`config.mk`:
```
export PLATFORM = asap7
export DESIGN_NAME = alu_serial_ctrl_flat
export DESIGN_NICKNAME = d
export VERILOG_FILES = /design/src/rtl/alu_serial_ctrl_if.sv /design/src/rtl/alu_serial_ctrl.sv /design/src/flat_wrapper.sv
export SDC_FILE = /design/constraint.sdc
export NUM_CORES = 1
export LEC_CHECK = 0
export BUFFER_PORTS_ARGS = -buffer_cell BUFx4_ASAP7_75t_R
export CORE_ASPECT_RATIO = 0.8
export CORE_MARGIN = 2.5
export CORE_UTILIZATION = 30
export CORNER = WC
export DETAILED_ROUTE_END_ITERATION = 12
export MAX_ROUTING_LAYER = M5
export PLACE_DENSITY_LB_ADDON = 0.2
export SYNTH_ARGS = -nofsm -noshare
export SYNTH_HDL_FRONTEND = slang
export SYNTH_SLANG_ARGS = --single-unit
```
`constraint.sdc`:
```
# times in ps, capacitances in fF
create_clock -name clk -period 375 [get_ports clk]
set_clock_uncertainty 15 [all_clocks]
set_input_delay 56.25 -clock clk [delete_from_list [all_inputs] [get_ports clk]]
set_output_delay 56.25 -clock clk [all_outputs]
set_load 1 [all_outputs]
```
`src/rtl/alu_serial_ctrl_if.sv`:
```
// Request/result bus of the bit-serial ALU sequencer.
// The abort input exists only when ALU_SERIAL_ABORT_EN is defined.
interface alu_serial_ctrl_if #(
  parameter int unsigned WIDTH = 32
);
  logic             start;
  logic [3:0]       op;
  logic [WIDTH-1:0] a;
  logic [WIDTH-1:0] b;
`ifdef ALU_SERIAL_ABORT_EN
  logic             abort;
`endif
  logic             busy;
  logic             done;
  logic [WIDTH-1:0] result;
  logic             zero;
  logic             carry_out;
  logic             overflow;

  modport master (
    output start, op, a, b,
`ifdef ALU_SERIAL_ABORT_EN
    output abort,
`endif
    input  busy, done, result, zero, carry_out, overflow
  );

  modport slave (
    input  start, op, a, b,
`ifdef ALU_SERIAL_ABORT_EN
    input  abort,
`endif
    output busy, done, result, zero, carry_out, overflow
  );
endinterface

```
`src/rtl/alu_serial_ctrl.sv`:
```
// Bit-serial ALU: one 1-bit slice evaluated LSB first, one bit per clock.
// Optional abort input enabled by defining ALU_SERIAL_ABORT_EN.
module alu_serial_ctrl #(
  parameter int unsigned WIDTH = 32
) (
  input  logic              clk,
  input  logic              rst,
  alu_serial_ctrl_if.slave  bus
);
  localparam int unsigned CW = $clog2(WIDTH);

  typedef enum logic [1:0] {IDLE, RUN, FINISH} state_t;

  state_t           state;
  logic [WIDTH-1:0] a_sh, b_sh, res_sh;
  logic [3:0]       op_q;
  logic [CW-1:0]    cnt;
  logic             carry, cin_msb, msb_sum;
  logic             busy_q, done_q, zero_q, carry_out_q, overflow_q;
  logic [WIDTH-1:0] result_q;

  logic             aa_c, bb_c, sum_c, cout_c, bit_c, ovf_c, abort_c;
  logic [WIDTH-1:0] final_c;

`ifdef ALU_SERIAL_ABORT_EN
  assign abort_c = bus.abort;
`else
  assign abort_c = 1'b0;
`endif

  // One ALU slice; the less input is tied low while bits are shifted.
  always_comb begin
    aa_c   = a_sh[0] ^ op_q[3];
    bb_c   = b_sh[0] ^ op_q[2];
    sum_c  = aa_c ^ bb_c ^ carry;
    cout_c = (aa_c & bb_c) | (carry & (aa_c ^ bb_c));
    bit_c  = 1'b0;
    case (op_q[1:0])
      2'b00:   bit_c = aa_c & bb_c;
      2'b01:   bit_c = aa_c | bb_c;
      2'b10:   bit_c = sum_c;
      default: bit_c = 1'b0;
    endcase
  end

  // Set-less-than uses the corrected sign: MSB sum XOR signed overflow.
  always_comb begin
    ovf_c   = cin_msb ^ carry;
    final_c = res_sh;
    if (op_q[1:0] == 2'b11) final_c = WIDTH'(msb_sum ^ ovf_c);
  end

  always_ff @(posedge clk) begin
    if (rst) begin
      state       <= IDLE;
      a_sh        <= '0;
      b_sh        <= '0;
      res_sh      <= '0;
      op_q        <= '0;
      cnt         <= '0;
      carry       <= 1'b0;
      cin_msb     <= 1'b0;
      msb_sum     <= 1'b0;
      busy_q      <= 1'b0;
      done_q      <= 1'b0;
      result_q    <= '0;
      zero_q      <= 1'b0;
      carry_out_q <= 1'b0;
      overflow_q  <= 1'b0;
    end else begin
      done_q <= 1'b0;
      if (abort_c && busy_q) begin
        state  <= IDLE;
        busy_q <= 1'b0;
      end else begin
        case (state)
          IDLE: begin
            if (bus.start) begin
              a_sh   <= bus.a;
              b_sh   <= bus.b;
              op_q   <= bus.op;
              carry  <= bus.op[2];
              cnt    <= '0;
              busy_q <= 1'b1;
              state  <= RUN;
            end
          end
          RUN: begin
            res_sh <= {bit_c, res_sh[WIDTH-1:1]};
            a_sh   <= a_sh >> 1;
            b_sh   <= b_sh >> 1;
            carry  <= cout_c;
            if (cnt == CW'(WIDTH - 1)) begin
              msb_sum <= sum_c;
              cin_msb <= carry;
              state   <= FINISH;
            end else begin
              cnt <= cnt + CW'(1);
            end
          end
          FINISH: begin
            result_q    <= final_c;
            zero_q      <= (final_c == '0);
            carry_out_q <= carry;
            overflow_q  <= ovf_c;
            done_q      <= 1'b1;
            busy_q      <= 1'b0;
            state       <= IDLE;
          end
          default: state <= IDLE;
        endcase
      end
    end
  end

  assign bus.busy      = busy_q;
  assign bus.done      = done_q;
  assign bus.result    = result_q;
  assign bus.zero      = zero_q;
  assign bus.carry_out = carry_out_q;
  assign bus.overflow  = overflow_q;
endmodule

```
`src/flat_wrapper.sv`:
```
// flat-port wrapper written by rule: the top's interface ports become plain ports
module alu_serial_ctrl_flat 
#(
  parameter int unsigned WIDTH = 32
)
  (clk, rst, bus_start, bus_op, bus_a, bus_b, bus_busy, bus_done, bus_result, bus_zero, bus_carry_out, bus_overflow);
  alu_serial_ctrl_if #(.WIDTH(WIDTH)) bus_i ();
  input  logic clk;
  input  logic rst;
  input wire logic [$bits(bus_i.start)-1:0] bus_start;
  input wire logic [$bits(bus_i.op)-1:0] bus_op;
  input wire logic [$bits(bus_i.a)-1:0] bus_a;
  input wire logic [$bits(bus_i.b)-1:0] bus_b;
  output wire logic [$bits(bus_i.busy)-1:0] bus_busy;
  output wire logic [$bits(bus_i.done)-1:0] bus_done;
  output wire logic [$bits(bus_i.result)-1:0] bus_result;
  output wire logic [$bits(bus_i.zero)-1:0] bus_zero;
  output wire logic [$bits(bus_i.carry_out)-1:0] bus_carry_out;
  output wire logic [$bits(bus_i.overflow)-1:0] bus_overflow;
  assign bus_i.start = bus_start;
  assign bus_i.op = bus_op;
  assign bus_i.a = bus_a;
  assign bus_i.b = bus_b;
  assign bus_busy = bus_i.busy;
  assign bus_done = bus_i.done;
  assign bus_result = bus_i.result;
  assign bus_zero = bus_i.zero;
  assign bus_carry_out = bus_i.carry_out;
  assign bus_overflow = bus_i.overflow;
  alu_serial_ctrl #(.WIDTH(WIDTH)) u_core (.clk(clk), .rst(rst), .bus(bus_i));
endmodule
```
* After elaboration in Yosys (flattened, before gate mapping)
Index checks and enable logic that the tools add are counted.
Word-level totals: register bits after elaboration 147, input bits 71, output and inout bits 37, word-level logic and storage cells 63
Operators by class: add/subtract/negate cells 1, eq/ne operators 9, multiplexer cells 17, bitwise gates (word level) 10, reductions and logical operators 11
Operator list (count):
- $pmux 32 s2 | 2
- $mux 32 | 3
- $logic_not 32->1 | 1
- $mux 5 | 2
- $pmux 5 s2 | 1
- $reduce_and 2->1 | 5
- $eq 2x2->1 const B | 3
- $xor 1x1->1 | 6
- $add 5x1->5 const B | 1
- $eq 5x5->1 const B | 1
- $eq 2x1->1 const B | 2
- $logic_not 2->1 | 2
- $mux 2 | 2
- $ne 2x2->1 const B | 2
- $pmux 1 s2 | 2
- $pmux 2 s2 | 1
- $reduce_bool 2->1 | 2
- $mux 1 | 3
- $pmux 1 s3 | 1
- $reduce_and 3->1 | 1
- $and 1x1->1 | 2
- $ne 2x1->1 const B | 1
- $or 1x1->1 | 2

* Longest topological paths before layout
Gate-level depths: netlist of the first run.
depth in word-level cells 5, depth in mapped cells 7, gate-level depth less buffers 5

* Worst setup path after synthesis of the first run
OpenSTA, ideal clock, no wires.
path kind register to register, from register u_core.a_sh[0], to register u_core.res_sh[31], setup time 8.5 ps, arrival 375.5 ps, required time 351.5 ps, path slack -23.9 ps, cell stages (with the launch flop) 7, path buffers 1, clock period less this slack 398.9 ps, cell sequence DFFHQNx1 > XOR2x2 > FAx1 > NOR2x1 > AO221x1 > OA211x2 > BUFx2
On the way: word-level cells in the longest chain between the ends 4, elaborated cells on any way between the ends 6, classes of those cells mux: 1; bitwise: 5
RTL lines:
- start, declared | line alu_serial_ctrl.sv:15 | logic [WIDTH-1:0] a_sh, b_sh, res_sh;
- start signal, assigned | line alu_serial_ctrl.sv:79 | a_sh <= bus.a;
- start signal, assigned | line alu_serial_ctrl.sv:90 | a_sh <= a_sh >> 1;
- $xor 1x1->1 * | line alu_serial_ctrl.sv:33 | aa_c = a_sh[0] ^ op_q[3];
- $xor 1x1->1 (2 in a row) | line alu_serial_ctrl.sv:35 | sum_c = aa_c ^ bb_c ^ carry;
- $pmux 1 s3 * | line alu_serial_ctrl.sv:38 | case (op_q[1:0])
- end signal, assigned | line alu_serial_ctrl.sv:89 | res_sh <= {bit_c, res_sh[WIDTH-1:1]};
- end, declared | line alu_serial_ctrl.sv:15
Every way passes the cells marked *; elsewhere a longest branch is shown, timed or not. A chain may end at the register's enable or synchronous reset.

* Final worst setup path of the first run
from register u_core.op_q[3], to register u_core.res_sh[31]
On the way: word-level cells in the longest chain between the ends 4, elaborated cells on any way between the ends 6, classes of those cells mux: 1; bitwise: 5
RTL lines:
- start, declared | line alu_serial_ctrl.sv:16 | logic [3:0] op_q;
- start signal, assigned | line alu_serial_ctrl.sv:81 | op_q <= bus.op;
- $xor 1x1->1 * | line alu_serial_ctrl.sv:33
- $xor 1x1->1 (2 in a row) | line alu_serial_ctrl.sv:35
- $pmux 1 s3 * | line alu_serial_ctrl.sv:38
Marked as above.

==> results of run 1 <==
[cell usage after synthesis (all sizes together)]
cell | number | area [um2]
FA | 1 | 0.204
OR3 | 4 | 0.350
AO221 | 1 | 0.146
AOI21 | 2 | 0.233
OA22 | 2 | 0.292
OA211 | 104 | 12.1
DFFHQN | 147 | 42.9
AOI211 | 66 | 11.5
NAND2 | 37 | 3.24
AO32 | 1 | 0.117
BUF | 104 | 9.10
AND2 | 5 | 0.437
AND5 | 2 | 0.233
AND3 | 7 | 0.612
XOR2 | 2 | 0.321
OAI21 | 66 | 7.70
XNOR2 | 3 | 0.481
MAJ | 1 | 0.131
OA21 | 5 | 0.510
INV | 65 | 2.92
NOR2 | 7 | 0.612
OAI22 | 30 | 4.37
AO33 | 1 | 0.146
AND4 | 7 | 0.714
OR4 | 2 | 0.204
AO21 | 9 | 0.787
[final timing paths]
check,start,end,slack [ps],depth (start not counted)
hold / removal,rst,u_core.bus.done,5,4
setup / recovery,u_core.op_q[3],u_core.res_sh[31],-5,6
hold reg to reg,u_core.bus.result[6],u_core.bus.result[6],62,1
setup reg to reg,u_core.op_q[3],u_core.res_sh[31],-5,6
[kinds of logic (layout without fill, tap and decap cells)]
| group | count (synthesis) | after routing |
|---|---|---|
| buffers and inverters | 169 | 340 |
| adders and majority gates | 2 | 2 |
| AOI/OAI and AO/OA | 287 | 287 |
| and+or+nand+nor | 71 | 71 |
| xor gates and xnor gates | 5 | 5 |
| DFF | 147 | 147 |
[power by group]
part / switching [W] / leakage (nW) / total (W) / internal [W]
clock: 0.000150 / 109 / 0.000363 / 0.000213
sequential: 0.0000161 / 401 / 0.000414 / 0.000397
combinational: 0.0000705 / 1020 / 0.000155 / 0.0000839
total: 0.000236 / 1530 / 0.000932 / 0.000694
[final cells by class]
type / count / area (um2) / share of cell area
inverters: 65 / 2.95 / 0.0239
well taps: 118 / 3.44 / 0.0279
flip-flops and latches: 147 / 42.9 / 0.348
clock buffers: 23 / 4.67 / 0.0378
repair buffers: 243 / 22.9 / 0.186
multi-input cells: 365 / 45.7 / 0.370
clock inverters: 9 / 0.787 / 0.00638
[routing by layer]
layer,global-route usage,part of all wire
M7,-,0
M6,-,0
M5,0.0200,0.057
M4,0.0165,0.056
M3,0.0929,0.46
M2,0.113,0.43
[stage by stage]
stage | utilization | cell area [um2]
2_1_floorplan | - | 100
5_1_grt | 0.379 | 123
3_5_place_dp | 0.340 | 111
4_1_cts | 0.374 | 122
6_report | 0.379 | 123
3_3_place_gp | 0.340 | 111
[flip-flops by register name (all words and copies together), names as in the netlist]
signal / flops
u_core.a_sh: 32
u_core.b_sh: 32
u_core.bus.result: 32
u_core.res_sh: 32
u_core.cnt: 5
u_core.op_q: 4
u_core.state: 2
u_core.bus.busy: 1
u_core.bus.carry_out: 1
u_core.bus.done: 1
u_core.bus.overflow: 1
u_core.bus.zero: 1
u_core.carry: 1
u_core.cin_msb: 1
u_core.msb_sum: 1
[timing repair]
action | in CTS | in global routing
endpoints found under the setup margin | 57 | 95
hold buffers | 70 | 4
setup buffers | 3 | 5
pin swaps | 1 | 4
endpoints found under the hold margin | 75 | 4
resized for setup | 5 | 21
gates cloned | 0 | 1
[worst max-delay path, cell delays in order (launching register included)]
cell	delay, ps
DFFHQNx1	85
XOR2x2	65
FAx1	56
BUFx3	38
NOR2x1	13
AO221x1	45
OA211x2	53
==> run summary, run 1 <==
Adder-cell share of the synthesized area -> 0.00334
Crit path kind -> reg2reg
M2 wire length -> 967 um
Wire per inst -> 2.32 um
GRT Util Overall -> 0.0646
TritonRoute pass-1 iters -> 4
Worst Setup Start Kind -> flip-flop
Detail Placement HPWL -> 1580 um
Xor and xnor area share after synthesis -> 0.00799
Rel. slew slack -> 0.268
P_leak -> 1530 nW
CTS max path bufs -> 2
Worst hold-check path type -> in2reg
Vias -> 6789
ANT nets after route -> 0
Site Rows -> 59
Routed vias/inst -> 7.00
Sequential area share after synthesis -> 0.427
Clk sink count -> 147
Root Buffer Master -> BUFx4
Setup WS post-layout -> -5.21 ps
Netlist cell types -> 31
CTS tree -> done
Die ar. -> 544 um2
Cts bufs inserted -> 17
Initial DRC Count -> 117
Syn_area_per_cell -> 0.147 um2
PwrDens -> 7560 nW/um2
Peak VDD IR -> 0.00271 V
Final Cycle Share -> 1.01
Post-synthesis net count -> 753
IO Count -> 108
H-Tree Depth -> 4
Syn Inst Count -> 681
CP Data Required Time -> 473 ps
MaxCap Viol Count -> 0
Outcome -> finished, violations left
Most frequent cells in the layout -> 145 x DFFHQNx1, 109 x BUFx4, 109 x BUFx2
Post-synthesis simple-gate area fraction -> 0.0638
Die extent in x -> 25.5 um
Area growth syn-to-layout -> 22.8%
Largest net degree at the start of global routing -> 65
Largest family of logic cells by synthesized area -> compound AO/OA/AOI/OAI gates
Worst Tran Pin Value -> 234 ps
Synthesized area -> 100 um2
Hold WS -> 5.48 ps
#FFs+latches synth -> 147
Dpl cells -> 855
Final std cells w/o fill -> 970
Final Max Slew Viols -> 0
Total global routing overflow -> 0
RSZ-0062 raised after global routing -> true
Failing checks -> setup timing
Vias in the first global route -> 6629
DR DRC count -> 0
Core footprint -> 325 um2
Overall power -> 0.000932 W
Setup crit end kind -> flip-flop
Initial Util -> 0.309
CTS clk-pin slew, worst paths -> 23 ps
GPL Wtd Cong -> 0.555
First-pass GRT wire length -> 3520 um
Post-route minimum period -> 380 ps
Die Y -> 21.4 um
Total Wirelength -> 2250 um
Yosys warns -> 1
F_max -> 2630 MHz
Final setup vio count -> 1
Leading cell type in the layout, fill and taps excluded -> DFFHQNx1
Setup TNS -> -5.21 ps
DP Worst Slack -> -5.11 ps
# port buffers -> 107
Ant diodes -> 0
Routed length on M3 -> 1030 um
Share of cells above drive strength 1 -> 0.477
CP arrival -> 479 ps
Compound-Gate Fraction of Synth Area -> 0.378
Fill count -> 1484
# nets final -> 911
Crit path max fanout -> 2
WL M4 -> 125 um
Worst-Skew Late Latency -> 125 ps
Final hold viol count -> 0
No activity file was read; power rests on OpenSTA's default activity.
==> run 2, diff against run 1 <==
CORE_ASPECT_RATIO = 0.6   (was 0.8)
==> run 2 against run 1 <==
Effect of this change:
- the run still ends with setup timing unresolved
- combinational power rose by 6%
- utilization up 1.3 points
- flip-flop and latch count unchanged
- wire length rose by 6.8%
- final area increased by 3.1%
- register-to-register slack got worse by 8 ps
==> run summary, run 2 (synthesized netlist as in run 1, its figures left out) <==
Crit path kind -> reg2reg
CTS clk-pin slew, worst paths -> 18 ps
Routed vias/inst -> 7.22
Cell Chain, Critical Path -> XOR2x2, FAx1, NOR2x1, AO221x1, OA211x2
CTS max path bufs -> 2
Wire per inst -> 2.51 um
Fill count -> 1478
Setup crit end kind -> flip-flop
Cts bufs inserted -> 17
# nets final -> 914
ANT nets after route -> 0
Worst Tran Pin Value -> 195 ps
GPL Wtd Cong -> 0.567
# port buffers -> 107
Sw Share -> 0.241
Total global routing overflow -> 0
Detail Placement HPWL -> 1650 um
Most frequent cells in the layout -> 145 x DFFHQNx1, 107 x BUFx4, 104 x OA211x2
Rel. slew slack -> 0.391
FF-to-FF Start -> u_core.b_sh[0]
Worst Setup Start Kind -> flip-flop
Ant diodes -> 0
Root Buffer Master -> BUFx8
P_leak -> 1630 nW
CP Data Required Time -> 460 ps
Final Max Slew Viols -> 0
Setup WS post-layout -> -13.3 ps
HP Start -> bus_a[6]
Final hold viol count -> 0
F_max -> 2580 MHz
TritonRoute pass-1 iters -> 3
Outcome -> finished, violations left
Vias -> 6912
Crit-path leading delay family -> compound AO/OA/AOI/OAI gates
Crit path max fanout -> 2
DR DRC count -> 0
Largest net degree at the start of global routing -> 57
Peak VDD IR -> 0.00378 V
Post-route minimum period -> 388 ps
Clk sink count -> 147
Layout Cell Area excl Fill -> 127 um2
H-Tree Depth -> 4
Total Wirelength -> 2400 um
Final Cycle Share -> 1.04
Worst Path Buf+Inv -> 0
Sequential Power Share -> 0.390
Share of cells above drive strength 1 -> 0.481
Vias in the first global route -> 6679
Site Rows -> 51
First-pass GRT wire length -> 3580 um
IO Count -> 108
Routed length on M3 -> 1090 um
Sequential cell area -> 42.9 um2
Initial DRC Count -> 146
Die ar. -> 549 um2
Placed Area -> 111 um2
RSZ-0062 raised after global routing -> true
Critical-path top delay cell -> FAx1
Critical Path Start -> u_core.b_sh[0]
Core footprint -> 324 um2
Worst-Skew Late Latency -> 113 ps
CTS tree -> done
WL M4 -> 121 um
Area of the multi-input gates -> 45.8 um2
Die extent in x -> 28.6 um
Setup TNS -> -110 ps
Initial Util -> 0.310
Worst hold-check path type -> in2reg
CP peak stage delay -> 85 ps
Pint -> 0.000807 W
M2 wire length -> 1030 um
GRT Util Overall -> 0.0658
Clock Power Share -> 0.457
MaxCap Viol Count -> 0
Gate power share -> 0.153
Leading cell type in the layout, fill and taps excluded -> DFFHQNx1
Area growth syn-to-layout -> 26.7%
Switch Pwr -> 0.000257 W
Final setup vio count -> 16
CP arrival -> 473 ps
Failing checks -> setup timing
PwrDens -> 8380 nW/um2
Die Y -> 19.2 um
==> run 2: stage by stage <==
| stage | power, W | hold slack (ps) | utilization | worst slack, ps | cells |
|---|---|---|---|---|---|
| floorplan | 0.000541 | 60.8 | - | -23.9 | 681 |
| global placement | 0.000566 | 63.1 | 0.341 | -5.04 | 842 |
| detailed placement | 0.000568 | 62.4 | 0.341 | -14.1 | 842 |
| CTS | 0.00106 | 0.0186 | 0.379 | -8.95 | 930 |
| global route | 0.00109 | 0.534 | 0.392 | -24.2 | 957 |
| finish | 0.00107 | 3.39 | 0.392 | -13.3 | 957 |
==> run 2: area by class of cell <==
type / instances / share of cell area
clock buffer: 25 / 0.0555
clock inverter: 7 / 0.00653
inverter: 65 / 0.0236
multi-input combinational: 365 / 0.360
sequential: 147 / 0.337
tap: 102 / 0.0234
timing repair buffer: 246 / 0.194
==> run 2: timing repair <==
item | CTS | global route
pin swaps | 2 | 46
endpoints found under the setup margin | 73 | 93
cloned | 0 | 8
resized for setup | 6 | 55
setup buffers | 3 | 11
hold endpoints to repair | 56 | 8
hold buffers | 53 | 8
==> run 2: path summary, 6_finish.rpt <==
check / cells past startpoint / slack [ps] / to
worst max-delay path: 5 / -13 / u_core.res_sh[31]
worst min-delay path: 4 / 3 / u_core.a_sh[6]
worst max register to register: 5 / -13 / u_core.res_sh[31]
worst min register to register: 1 / 62 / u_core.bus.result[1]
==> run 2: power groups by stage <==
| stage | registers [W] | logic, W | clock network, W |
|---|---|---|---|
| 4_1_cts | 0.000415 | 0.000152 | 0.000493 |
| 3_5_place_dp | 0.000425 | 0.000142 | 0 |
| 5_1_grt | 0.000416 | 0.000172 | 0.000506 |
| 2_1_floorplan | 0.000425 | 0.000116 | 0 |
| 3_3_place_gp | 0.000425 | 0.000141 | 0 |
| 6_report | 0.000416 | 0.000164 | 0.000487 |
==> run 2: worst min-delay path, delay by kind of cell <==
family	cells	cell delay (ps)
AO/OA/AOI/OAI	3	59
buffers and inverters	1	34
==> run 2: per-layer routing <==
layer / track usage / part of all wire / vias to the layer above
M3: 0.0927 / 0.45 / 287
M4: 0.0135 / 0.050 / 105
M6: - / 0 / 0
M7: - / 0 / -
M5: 0.0247 / 0.065 / 0
M2: 0.117 / 0.43 / 3783
M1: - / - / 2737
